File: src/rtl/cv_seq_tracker.sv
// Receive-side tracker for the CV sequence: searches the index from the SEQ stream, then flywheels and flags mismatches.
// Optional ERR_CNT output (saturating error-pulse counter) is built when CV_SEQ_TRACK_ERRCNT_EN is defined.
module cv_seq_tracker #(
    parameter int MISS_MAX = 2
) (
    input  logic       CLK,
    input  logic       RST_N,
    input  logic       VALID,
    input  logic       UP,
    input  logic       CLR,
    input  logic [3:0] DAT_I,
    output logic [3:0] NOM,
    output logic       LOCK,
    output logic       ERR,
    output logic [4:0] CAND_CNT,
`ifdef CV_SEQ_TRACK_ERRCNT_EN
    output logic [7:0] ERR_CNT,
`endif
    output logic       DBG_STATE
);

    typedef enum logic {S_SEARCH = 1'b0, S_LOCKED = 1'b1} state_t;

    localparam logic [2:0] MISS_MAX_L = 3'(MISS_MAX);

    function automatic logic [3:0] f_map(input logic [3:0] i);
        logic [3:0] v;
        case (i)
            4'h0: v = 4'h7;  4'h1: v = 4'h4;  4'h2: v = 4'h1;  4'h3: v = 4'h4;
            4'h4: v = 4'h2;  4'h5: v = 4'hA;  4'h6: v = 4'h0;  4'h7: v = 4'h8;
            4'h8: v = 4'h9;  4'h9: v = 4'hC;  4'hA: v = 4'h3;  4'hB: v = 4'h2;
            4'hC: v = 4'hA;  4'hD: v = 4'h7;  4'hE: v = 4'h9;  default: v = 4'h2;
        endcase
        return v;
    endfunction

    function automatic logic [15:0] preimage(input logic [3:0] v);
        logic [15:0] p;
        p = '0;
        for (int i = 0; i < 16; i++) p[i] = (f_map(4'(i)) == v);
        return p;
    endfunction

    function automatic logic [4:0] popcount(input logic [15:0] m);
        logic [4:0] c;
        c = '0;
        for (int i = 0; i < 16; i++) c = c + {4'b0, m[i]};
        return c;
    endfunction

    function automatic logic [3:0] bit_index(input logic [15:0] m);
        logic [3:0] idx;
        idx = '0;
        for (int i = 0; i < 16; i++) if (m[i]) idx = 4'(i);
        return idx;
    endfunction

    state_t      r_state, w_state_nxt;
    logic [15:0] r_mask, w_mask_nxt;
    logic [3:0]  r_nom, w_nom_nxt;
    logic [2:0]  r_miss, w_miss_nxt;
    logic        r_lock, w_lock_nxt;
    logic        r_err, w_err_nxt;
    logic [4:0]  r_cand, w_cand_nxt;

    logic [15:0] w_base_mask, w_shift, w_new, w_pre, w_reload;
    logic [4:0]  w_new_cnt, w_reload_cnt;
    logic        w_searching;
    logic [3:0]  w_flywheel;
    logic [2:0]  w_miss_inc;

    // CLR turns this cycle's sample into the first sample of a fresh search.
    assign w_searching  = CLR || (r_state == S_SEARCH);
    assign w_base_mask  = CLR ? 16'hFFFF : r_mask;
    assign w_shift      = UP ? {w_base_mask[14:0], w_base_mask[15]}
                             : {w_base_mask[0], w_base_mask[15:1]};
    assign w_pre        = preimage(DAT_I);
    assign w_new        = w_shift & w_pre;
    assign w_new_cnt    = popcount(w_new);
    assign w_reload     = (w_pre == 16'h0) ? 16'hFFFF : w_pre;
    assign w_reload_cnt = popcount(w_reload);
    assign w_flywheel   = UP ? r_nom + 4'd1 : r_nom - 4'd1;
    assign w_miss_inc   = r_miss + 3'd1;

    always_ff @(posedge CLK or negedge RST_N) begin
        if (!RST_N) begin
            r_state <= S_SEARCH;
            r_mask  <= 16'hFFFF;
            r_nom   <= '0;
            r_miss  <= '0;
            r_lock  <= 1'b0;
            r_err   <= 1'b0;
            r_cand  <= 5'd16;
        end else begin
            r_state <= w_state_nxt;
            r_mask  <= w_mask_nxt;
            r_nom   <= w_nom_nxt;
            r_miss  <= w_miss_nxt;
            r_lock  <= w_lock_nxt;
            r_err   <= w_err_nxt;
            r_cand  <= w_cand_nxt;
        end
    end

    always_comb begin
        w_state_nxt = r_state;
        w_mask_nxt  = r_mask;
        w_nom_nxt   = r_nom;
        w_miss_nxt  = r_miss;
        w_lock_nxt  = r_lock;
        w_err_nxt   = 1'b0;
        w_cand_nxt  = r_cand;
        if (CLR) begin
            w_state_nxt = S_SEARCH;
            w_mask_nxt  = 16'hFFFF;
            w_miss_nxt  = '0;
            w_lock_nxt  = 1'b0;
            w_cand_nxt  = 5'd16;
        end
        if (VALID) begin
            if (w_searching) begin
                if (w_new_cnt == 5'd1) begin
                    w_state_nxt = S_LOCKED;
                    w_lock_nxt  = 1'b1;
                    w_nom_nxt   = bit_index(w_new);
                    w_miss_nxt  = '0;
                    w_cand_nxt  = 5'd1;
                end else if (w_new_cnt > 5'd1) begin
                    w_mask_nxt  = w_new;
                    w_cand_nxt  = w_new_cnt;
                end else begin
                    w_err_nxt = 1'b1;
                    if (w_reload_cnt == 5'd1) begin
                        w_state_nxt = S_LOCKED;
                        w_lock_nxt  = 1'b1;
                        w_nom_nxt   = bit_index(w_reload);
                        w_miss_nxt  = '0;
                        w_cand_nxt  = 5'd1;
                    end else begin
                        w_mask_nxt  = w_reload;
                        w_cand_nxt  = w_reload_cnt;
                    end
                end
            end else begin
                w_nom_nxt = w_flywheel;
                if (f_map(w_flywheel) == DAT_I) begin
                    w_miss_nxt = '0;
                end else begin
                    w_err_nxt = 1'b1;
                    if (w_miss_inc == MISS_MAX_L) begin
                        w_state_nxt = S_SEARCH;
                        w_lock_nxt  = 1'b0;
                        w_mask_nxt  = w_reload;
                        w_miss_nxt  = '0;
                        w_cand_nxt  = w_reload_cnt;
                    end else begin
                        w_miss_nxt = w_miss_inc;
                    end
                end
            end
        end
    end

`ifdef CV_SEQ_TRACK_ERRCNT_EN
    logic [7:0] r_err_cnt;

    // A pulse in the clearing cycle is counted on top of the clear.
    always_ff @(posedge CLK or negedge RST_N) begin
        if (!RST_N) begin
            r_err_cnt <= '0;
        end else if (CLR) begin
            r_err_cnt <= {7'b0, w_err_nxt};
        end else if (w_err_nxt && (r_err_cnt != 8'hFF)) begin
            r_err_cnt <= r_err_cnt + 8'd1;
        end
    end

    assign ERR_CNT = r_err_cnt;
`endif

    assign NOM       = r_nom;
    assign LOCK      = r_lock;
    assign ERR       = r_err;
    assign CAND_CNT  = r_cand;
    assign DBG_STATE = (r_state == S_LOCKED);

endmodule

File: config.mk
export PLATFORM = asap7
export DESIGN_NAME = cv_seq_tracker
export DESIGN_NICKNAME = d
export VERILOG_FILES = /design/src/rtl/cv_seq_tracker.sv
export SDC_FILE = /design/constraint.sdc
export NUM_CORES = 1
export LEC_CHECK = 0
export BUFFER_PORTS_ARGS = -buffer_cell BUFx2_ASAP7_75t_R
export CAP_MARGIN = 0
export CORE_ASPECT_RATIO = 0.75
export CORE_UTILIZATION = 45
export CORNER = TC
export CTS_CLUSTER_DIAMETER = 30
export CTS_CLUSTER_SIZE = 14
export DETAILED_ROUTE_END_ITERATION = 10
export GPL_TIMING_DRIVEN = 1
export PLACE_DENSITY = 0.65
export SLEW_MARGIN = 20
export SYNTH_ARGS = -nofsm -noshare
export SYNTH_HDL_FRONTEND = slang
export SYNTH_SLANG_ARGS = --single-unit
export TNS_END_PERCENT = 20
File: constraint.sdc
# times in ps, capacitances in fF
create_clock -name CLK -period 620 [get_ports CLK]
set_clock_uncertainty 10 [all_clocks]
set_input_delay 31 -clock CLK [delete_from_list [all_inputs] [get_ports CLK]]
set_output_delay 31 -clock CLK [all_outputs]
set_load 5 [all_outputs]
======== Yosys cells after proc, flatten, opt, wreduce, memory -nomap -nowiden ========
Memories as Yosys holds them, arrays and structs flattened.
Cells that the tools add are included.
storage, ports and cells
  bits in registers ....................... 31
  latch bits .............................. 0
  memory bits (writable) .................. 0
  bits in read-only memories .............. 64
  bits of input ports ..................... 9
  output and inout port bits .............. 12
  word-level logic and storage cells ...... 147
  memories ................................ 1
cells by class
  add/subtract/negate cells ............... 33
  multipliers ............................. 0
  div/mod/pow operators ................... 0
  $lt $le $gt $ge ......................... 1
  equality and inequality tests ........... 15
  shift operators ......................... 0
  mux-type cells .......................... 84
  bitwise logic cells ..................... 2
  reduce and logical (&&, ||, !) cells .... 4
memories
  memory           words  width  rd ports  clocked after Yosys merged registers in  wr ports  RTL line  text
  (no name shown)  16     4      1         0                                        0         28        case (i)
operator list
  operator                                                                         count
  16-bit two-way mux                                                               10
  4-bit two-way mux                                                                35
  5-bit by 1-bit adder with 5-bit output                                           22
  5-bit two-way mux                                                                8
  3-bit two-way mux                                                                8
  1-bit two-way mux                                                                23
  16-bit AND                                                                       1
  4-bit == test, first input constant                                              4
  16-bit zero test                                                                 1
  4-bit by 1-bit adder with 5-bit output                                           2
  5-bit by 1-bit == test with 1-bit output, second input constant                  2
  3-bit by 1-bit adder with 4-bit output                                           2
  2-bit by 4-bit == test with 1-bit output, first input constant                   2
  3-bit by 4-bit == test with 1-bit output, first input constant                   2
  2-bit by 1-bit adder with 3-bit output                                           2
  5-bit by 1-bit greater-than comparator with 1-bit output, second input constant  1
  1-bit by 1-bit adder with 2-bit output                                           2
  4-bit by 1-bit adder with 4-bit output, second input constant                    1
  1-bit by 4-bit == test with 1-bit output, first input constant                   1
  4-bit == test                                                                    1
  4-bit zero test                                                                  1
  4-bit by 1-bit subtractor with 4-bit output, second input constant               1
  3-bit by 1-bit adder with 3-bit output, second input constant                    1
  3-bit by 2-bit == test with 1-bit output, second input constant                  1
  5 further kinds                                                                  5

======== Depth between registers and ports, before layout ========
  depth after elaboration ................. 24
  mapped depth ............................ 18
  gate-level depth less buffers ........... 14

======== Least setup slack after synthesis ========
OpenSTA, ideal clock, no wires.
  path type ............................... input to register
  from .................................... input UP
  to ...................................... register r_mask[13]
  arrival time ............................ 540.6 ps
  setup slack ............................. 50.2 ps
  cell stages on the path ................. 18
  buffers on the path ..................... 4
  cell sequence ........................... BUFx3 BUFx2 BUFx2 AND2x2 AO21x1 NAND2x1 AO22x1 XOR2x2 OR4x1 INVx1 FAx1 AND2x2 NOR3x1 OR2x2 BUFx3 AO21x1 AO21x1 AO21x1
on the way
  word-level cells in the longest chain between the ends .. 22
  elaborated cells between the ends (all ways) .. 29
  those cells by class .................... add/sub (15); order compare (1); eq/ne (2); mux (9); bitwise (1); memory (1)
RTL lines
  what                                                      RTL line  text
  from (decl)                                               9         input logic UP,
  16-bit two-way mux                                        75        assign w_shift = UP ? {w_base_mask[14:0], w_base_mask[15]}
  16-bit AND                                                78        assign w_new = w_shift & w_pre;
  1-bit by 1-bit adder with 2-bit output                    47        for (int i = 0; i < 16; i++) c = c + {4'b0, m[i]};
  2-bit by 1-bit adder with 3-bit output                    47
  3-bit by 1-bit adder with 4-bit output                    47
  4-bit by 1-bit adder with 5-bit output                    47
  5-bit by 1-bit adder with 5-bit output (11 in a row)      47
  5-bit by 1-bit greater-than comparator with 1-bit output  128       end else if (w_new_cnt > 5'd1) begin
  16-bit two-way mux                                        128
  16-bit two-way mux                                        122       if (w_new_cnt == 5'd1) begin
  16-bit two-way mux *                                      121       if (w_searching) begin
  16-bit two-way mux *                                      120       if (VALID) begin
  net w_mask_nxt[13]                                        59        logic [15:0] r_mask, w_mask_nxt;
  to (signal assigned)                                      96        r_mask <= w_mask_nxt;
  to (decl)                                                 59
The timed path passes the listed nets; every way through them passes the cells marked *. The select of a mux whose other input is x is not followed.
A chain may end at the register's enable or synchronous reset.

======== Final worst setup path ========
  from .................................... register r_mask[0]
  to ...................................... register r_miss[1]
on the way
  word-level cells in the longest chain between the ends .. 23
  elaborated cells between the ends (all ways) .. 24
  those cells by class .................... add/sub (15); order compare (1); eq/ne (1); mux (6); bitwise (1)
RTL lines
  what                                                      RTL line  text
  16-bit two-way mux *                                      74        assign w_base_mask = CLR ? 16'hFFFF : r_mask;
  16-bit two-way mux *                                      75
  16-bit AND *                                              78
  1-bit by 1-bit adder with 2-bit output                    47
  2-bit by 1-bit adder with 3-bit output                    47
  3-bit by 1-bit adder with 4-bit output                    47
  4-bit by 1-bit adder with 5-bit output                    47
  5-bit by 1-bit adder with 5-bit output (10 in a row)      47
  5-bit by 1-bit adder with 5-bit output *                  47
  5-bit by 1-bit greater-than comparator with 1-bit output  128
  3-bit two-way mux                                         128
  3-bit two-way mux *                                       122
  3-bit two-way mux *                                       121
  3-bit two-way mux *                                       120
  net w_miss_nxt[1]                                         61        logic [2:0] r_miss, w_miss_nxt;
  to (signal assigned)                                      98        r_miss <= w_miss_nxt;
  to (decl)                                                 61
The timed path passes the listed nets; every way through them passes the cells marked *.

==> impl_metrics.csv <==
group,metric,value,unit
floorplanning,initial_core_util,46.3,%
worst_setup_path,crit_path_frequent_cell,"AO32x1",
final_layout,layout-drive-gt1-share,32.8,%
route,vias,4686,
worst_setup_path,critPathCaptureType,"flop",
worst_setup_path,path_cells,"AND2x2, AO21x1, NAND2x1, AO22x1, XOR2x2, OR4x1, INVx1, FAx1, AOI211x1, NOR3x1, OR2x2, OAI21x1, AO32x1, AO32x1",
placed_design,hpwl,1010,microns
worst_setup_path,cp-start-kind,"flop",
route,dr.pass1.iters,4,
yosys,synthesis.area,53.0,sq um
grt,grt_pass1_vias,3960,
floorplanning,rows,34,
worst_setup_path,crit_type,"reg -> reg",
worst_setup_path,worstPathArrival,623,ps
power_and_ir_drop,seqPwrFrac,22.0,%
cts,clockBufferDepth,2,
cts,cts_tree,"done",
final_layout,layout_commonest_cell,"AO21x1",
grt,globalRoute.totalOverflow,0,
floorplanning,dieWidth,14.5,microns
power_and_ir_drop,power_density,7840,nW/um^2
sta,setup_viol,0,
worst_setup_path,r2r_slack,29,ps
yosys,yosys.area.top_type_share,22.2,%
yosys,seq_area_frac_synth,22.2,%
yosys,yosysTopAreaCell,"DFFASRHQNx1",
cts,worstSkewPairLatency,57,ps
route,ant_nets,0,
placed_design,dp.cells,544,
route,drc,0,
sta,fin_crit_sh,95.3,%
yosys,synth_cells,448,
worst_setup_path,required,652,ps
power_and_ir_drop,p_leak,0.0409,uW
floorplanning,fp.dieArea,166,sq um
final_layout,regArea,11.8,sq um
sta,slew_headroom,46.9,%
yosys,synth_area_leaders,"DFFASRHQNx1 22%, AO21x1 7.4%, NAND2x1 5.9%, OA211x2 5.9%, OA21x2 4.8%",
floorplanning,pin_count,21,
cts,cts_setup_buffers,0,
floorplanning,core_area,115,sq um
sta,rsz0062_at_grt,"no",
worst_setup_path,cp_slowest_cell,"FAx1",
cts,cts_max_level,2,
cts,clock-root-buffer,"BUFx4",
grt,grt_max_degree,34,
sta,min_period,591,ps
final_layout,design_area,57.0,sq um
final_layout,multi_input_area,36.5,sq um
yosys,synth_ff_type,"DFFASRHQNx1",
sta,holdWs,3.44,ps
power_and_ir_drop,p_sw_share,46.9,%
worst_setup_path,r2r_cells,14,
min_path,hp-class,"in -> async",
worst_setup_path,cp_max_fo,12,
placed_design,port-buffer-count,20,
final_layout,fin_util,49.8,%
yosys,avgSynthCellArea,0.118,sq um
cts,hold_buffers,1,
sta,finalSetupTns,0,ps
placed_design,gp_congestion,0.665,
final_layout,nNetsFinal,495,
power_and_ir_drop,internal_power,237,uW
route,viasPerCell,8.47,
yosys,async_flop_share,100,%
placed_design,place_area,56.0,sq um
final_layout,synthToLayoutAreaGrowth,7.48,%
power_and_ir_drop,vdd_ir_drop_max,1.64,mV
grt,grtUsageTotal,9.67,%
final_layout,diodes,0,
cts,cts_resized,0,
yosys,synth.distinct_cells,46,
worst_setup_path,max_stage_delay,86,ps
floorplanning,die_h,11.4,microns
final_layout,final_cells,553,
power_and_ir_drop,switchingPower,209,uW
sta,worstMarginPinSlew,170,ps
power_and_ir_drop,pwr-share-comb,66.9,%
final_layout,final_cell_mix,"45 x AO21x1, 41 x INVx1, 36 x NAND2x1",
yosys,synth_seq_cells,31,
job,maxCapViolations,0,
route,wirelength,1340,microns
yosys,ys_warn_count,1,
route,drt_iter0_drc,148,
run_status,status,"finished, final reports clean",
cts,cts_sinks,31,
cts,clkTransAtPathRegs,23,ps
cts,cts_buffers,5,
route,wl_per_cell,2.43,microns
sta,finalHoldViolations,0,
sta,fmax,1.69,GHz
power_and_ir_drop,clockPowerShare,11.1,%
final_layout,fill_cells,601,
grt,grt_pass1_wl,2080,microns
sta,drv_slew,0,
[cell type report]
class	count	share of cell area, %
tie	31	2.38
clock buffer	7	1.56
timing repair buffer	32	4.37
multi-input combinational	340	64.1
tap	68	3.48
sequential	31	20.6
inverter	43	3.35
clock inverter	1	0.128
[through the flow]
stage | power, uW | worst slack, ps
after detailed placement | 394 | 11.5
final | 447 | 29.2
after floorplan | 355 | 50.2
after global placement | 394 | 30.2
after CTS | 444 | 34.8
after global routing | 461 | 12.2
[Yosys cell counts (all sizes together), types with 10 or more instances]
cell       count
AND2          27
AND3          26
AO21          46
AO221         17
AOI21         10
BUF           33
DFFASRHQN     31
INV           43
NAND2         36
NOR2          15
OA21          25
OA211         27
OR2           11
OR3           26
[sequential cells by signal (all words and copies together), names as in the netlist]
register and count:
CAND_CNT 5, DBG_STATE 1, ERR 1, LOCK 1, NOM 4, r_mask 16, r_miss 3
[power groups by stage]
stage / registers [uW] / logic, uW / clock network [uW]
6_report: 98.0 / 299 / 49.7
3_3_place_gp: 98.9 / 295 / 0
4_1_cts: 97.7 / 296 / 50.1
2_1_floorplan: 89.1 / 266 / 0
3_5_place_dp: 99.1 / 295 / 0
5_1_grt: 99.5 / 309 / 52.0
[cell families (layout without fill, tap and decap cells)]
family          count (synthesis)  in the layout  share of synthesized area (%)
simple gates                  165            165                           28.9
buf+inv                        76             83                           8.85
other cells                     1             31                         0.0825
fa+ha+maj                       3              3                           1.02
flops                          31             31                           22.2
xor+xnor                       11             11                           3.35
compound gates                161            161                           35.7
[routing by layer]
metal | track usage, % | wire length (microns) | up-vias | part of all wire [%]
M1 | - | - | 1678 | -
M2 | 25.9 | 541 | 2533 | 40
M3 | 16.5 | 576 | 428 | 43
M4 | 3.15 | 191 | 43 | 14
M5 | 2.09 | 31 | 4 | 2.3
M6 | 0 | 0 | 0 | 0
M7 | 0 | 0 | - | 0
[final timing paths]
| check | from | end |
|---|---|---|
| worst max-delay path | r_mask[0]$_DFF_PN1_ | r_miss[1]$_DFF_PN0_ |
| worst min-delay path | RST_N | r_miss[2]$_DFF_PN0_ |
| worst max register to register | r_mask[0]$_DFF_PN1_ | r_miss[1]$_DFF_PN0_ |
| worst min register to register | r_mask[9]$_DFF_PN1_ | r_mask[9]$_DFF_PN1_ |
| max in group asynchronous | RST_N | r_mask[2]$_DFF_PN1_ |
| min in group CLK | CLR | LOCK$_DFF_PN0_ |
[critical path: cells and delay by family, from the launching register on]
kind	cells	cell delay (ps)
compound gates	6	190
simple gates	5	165
fa+ha+maj	1	86
flops	1	77
xor+xnor	1	28
buf+inv	1	17
Note: power is estimated with default switching activity, not from simulation.
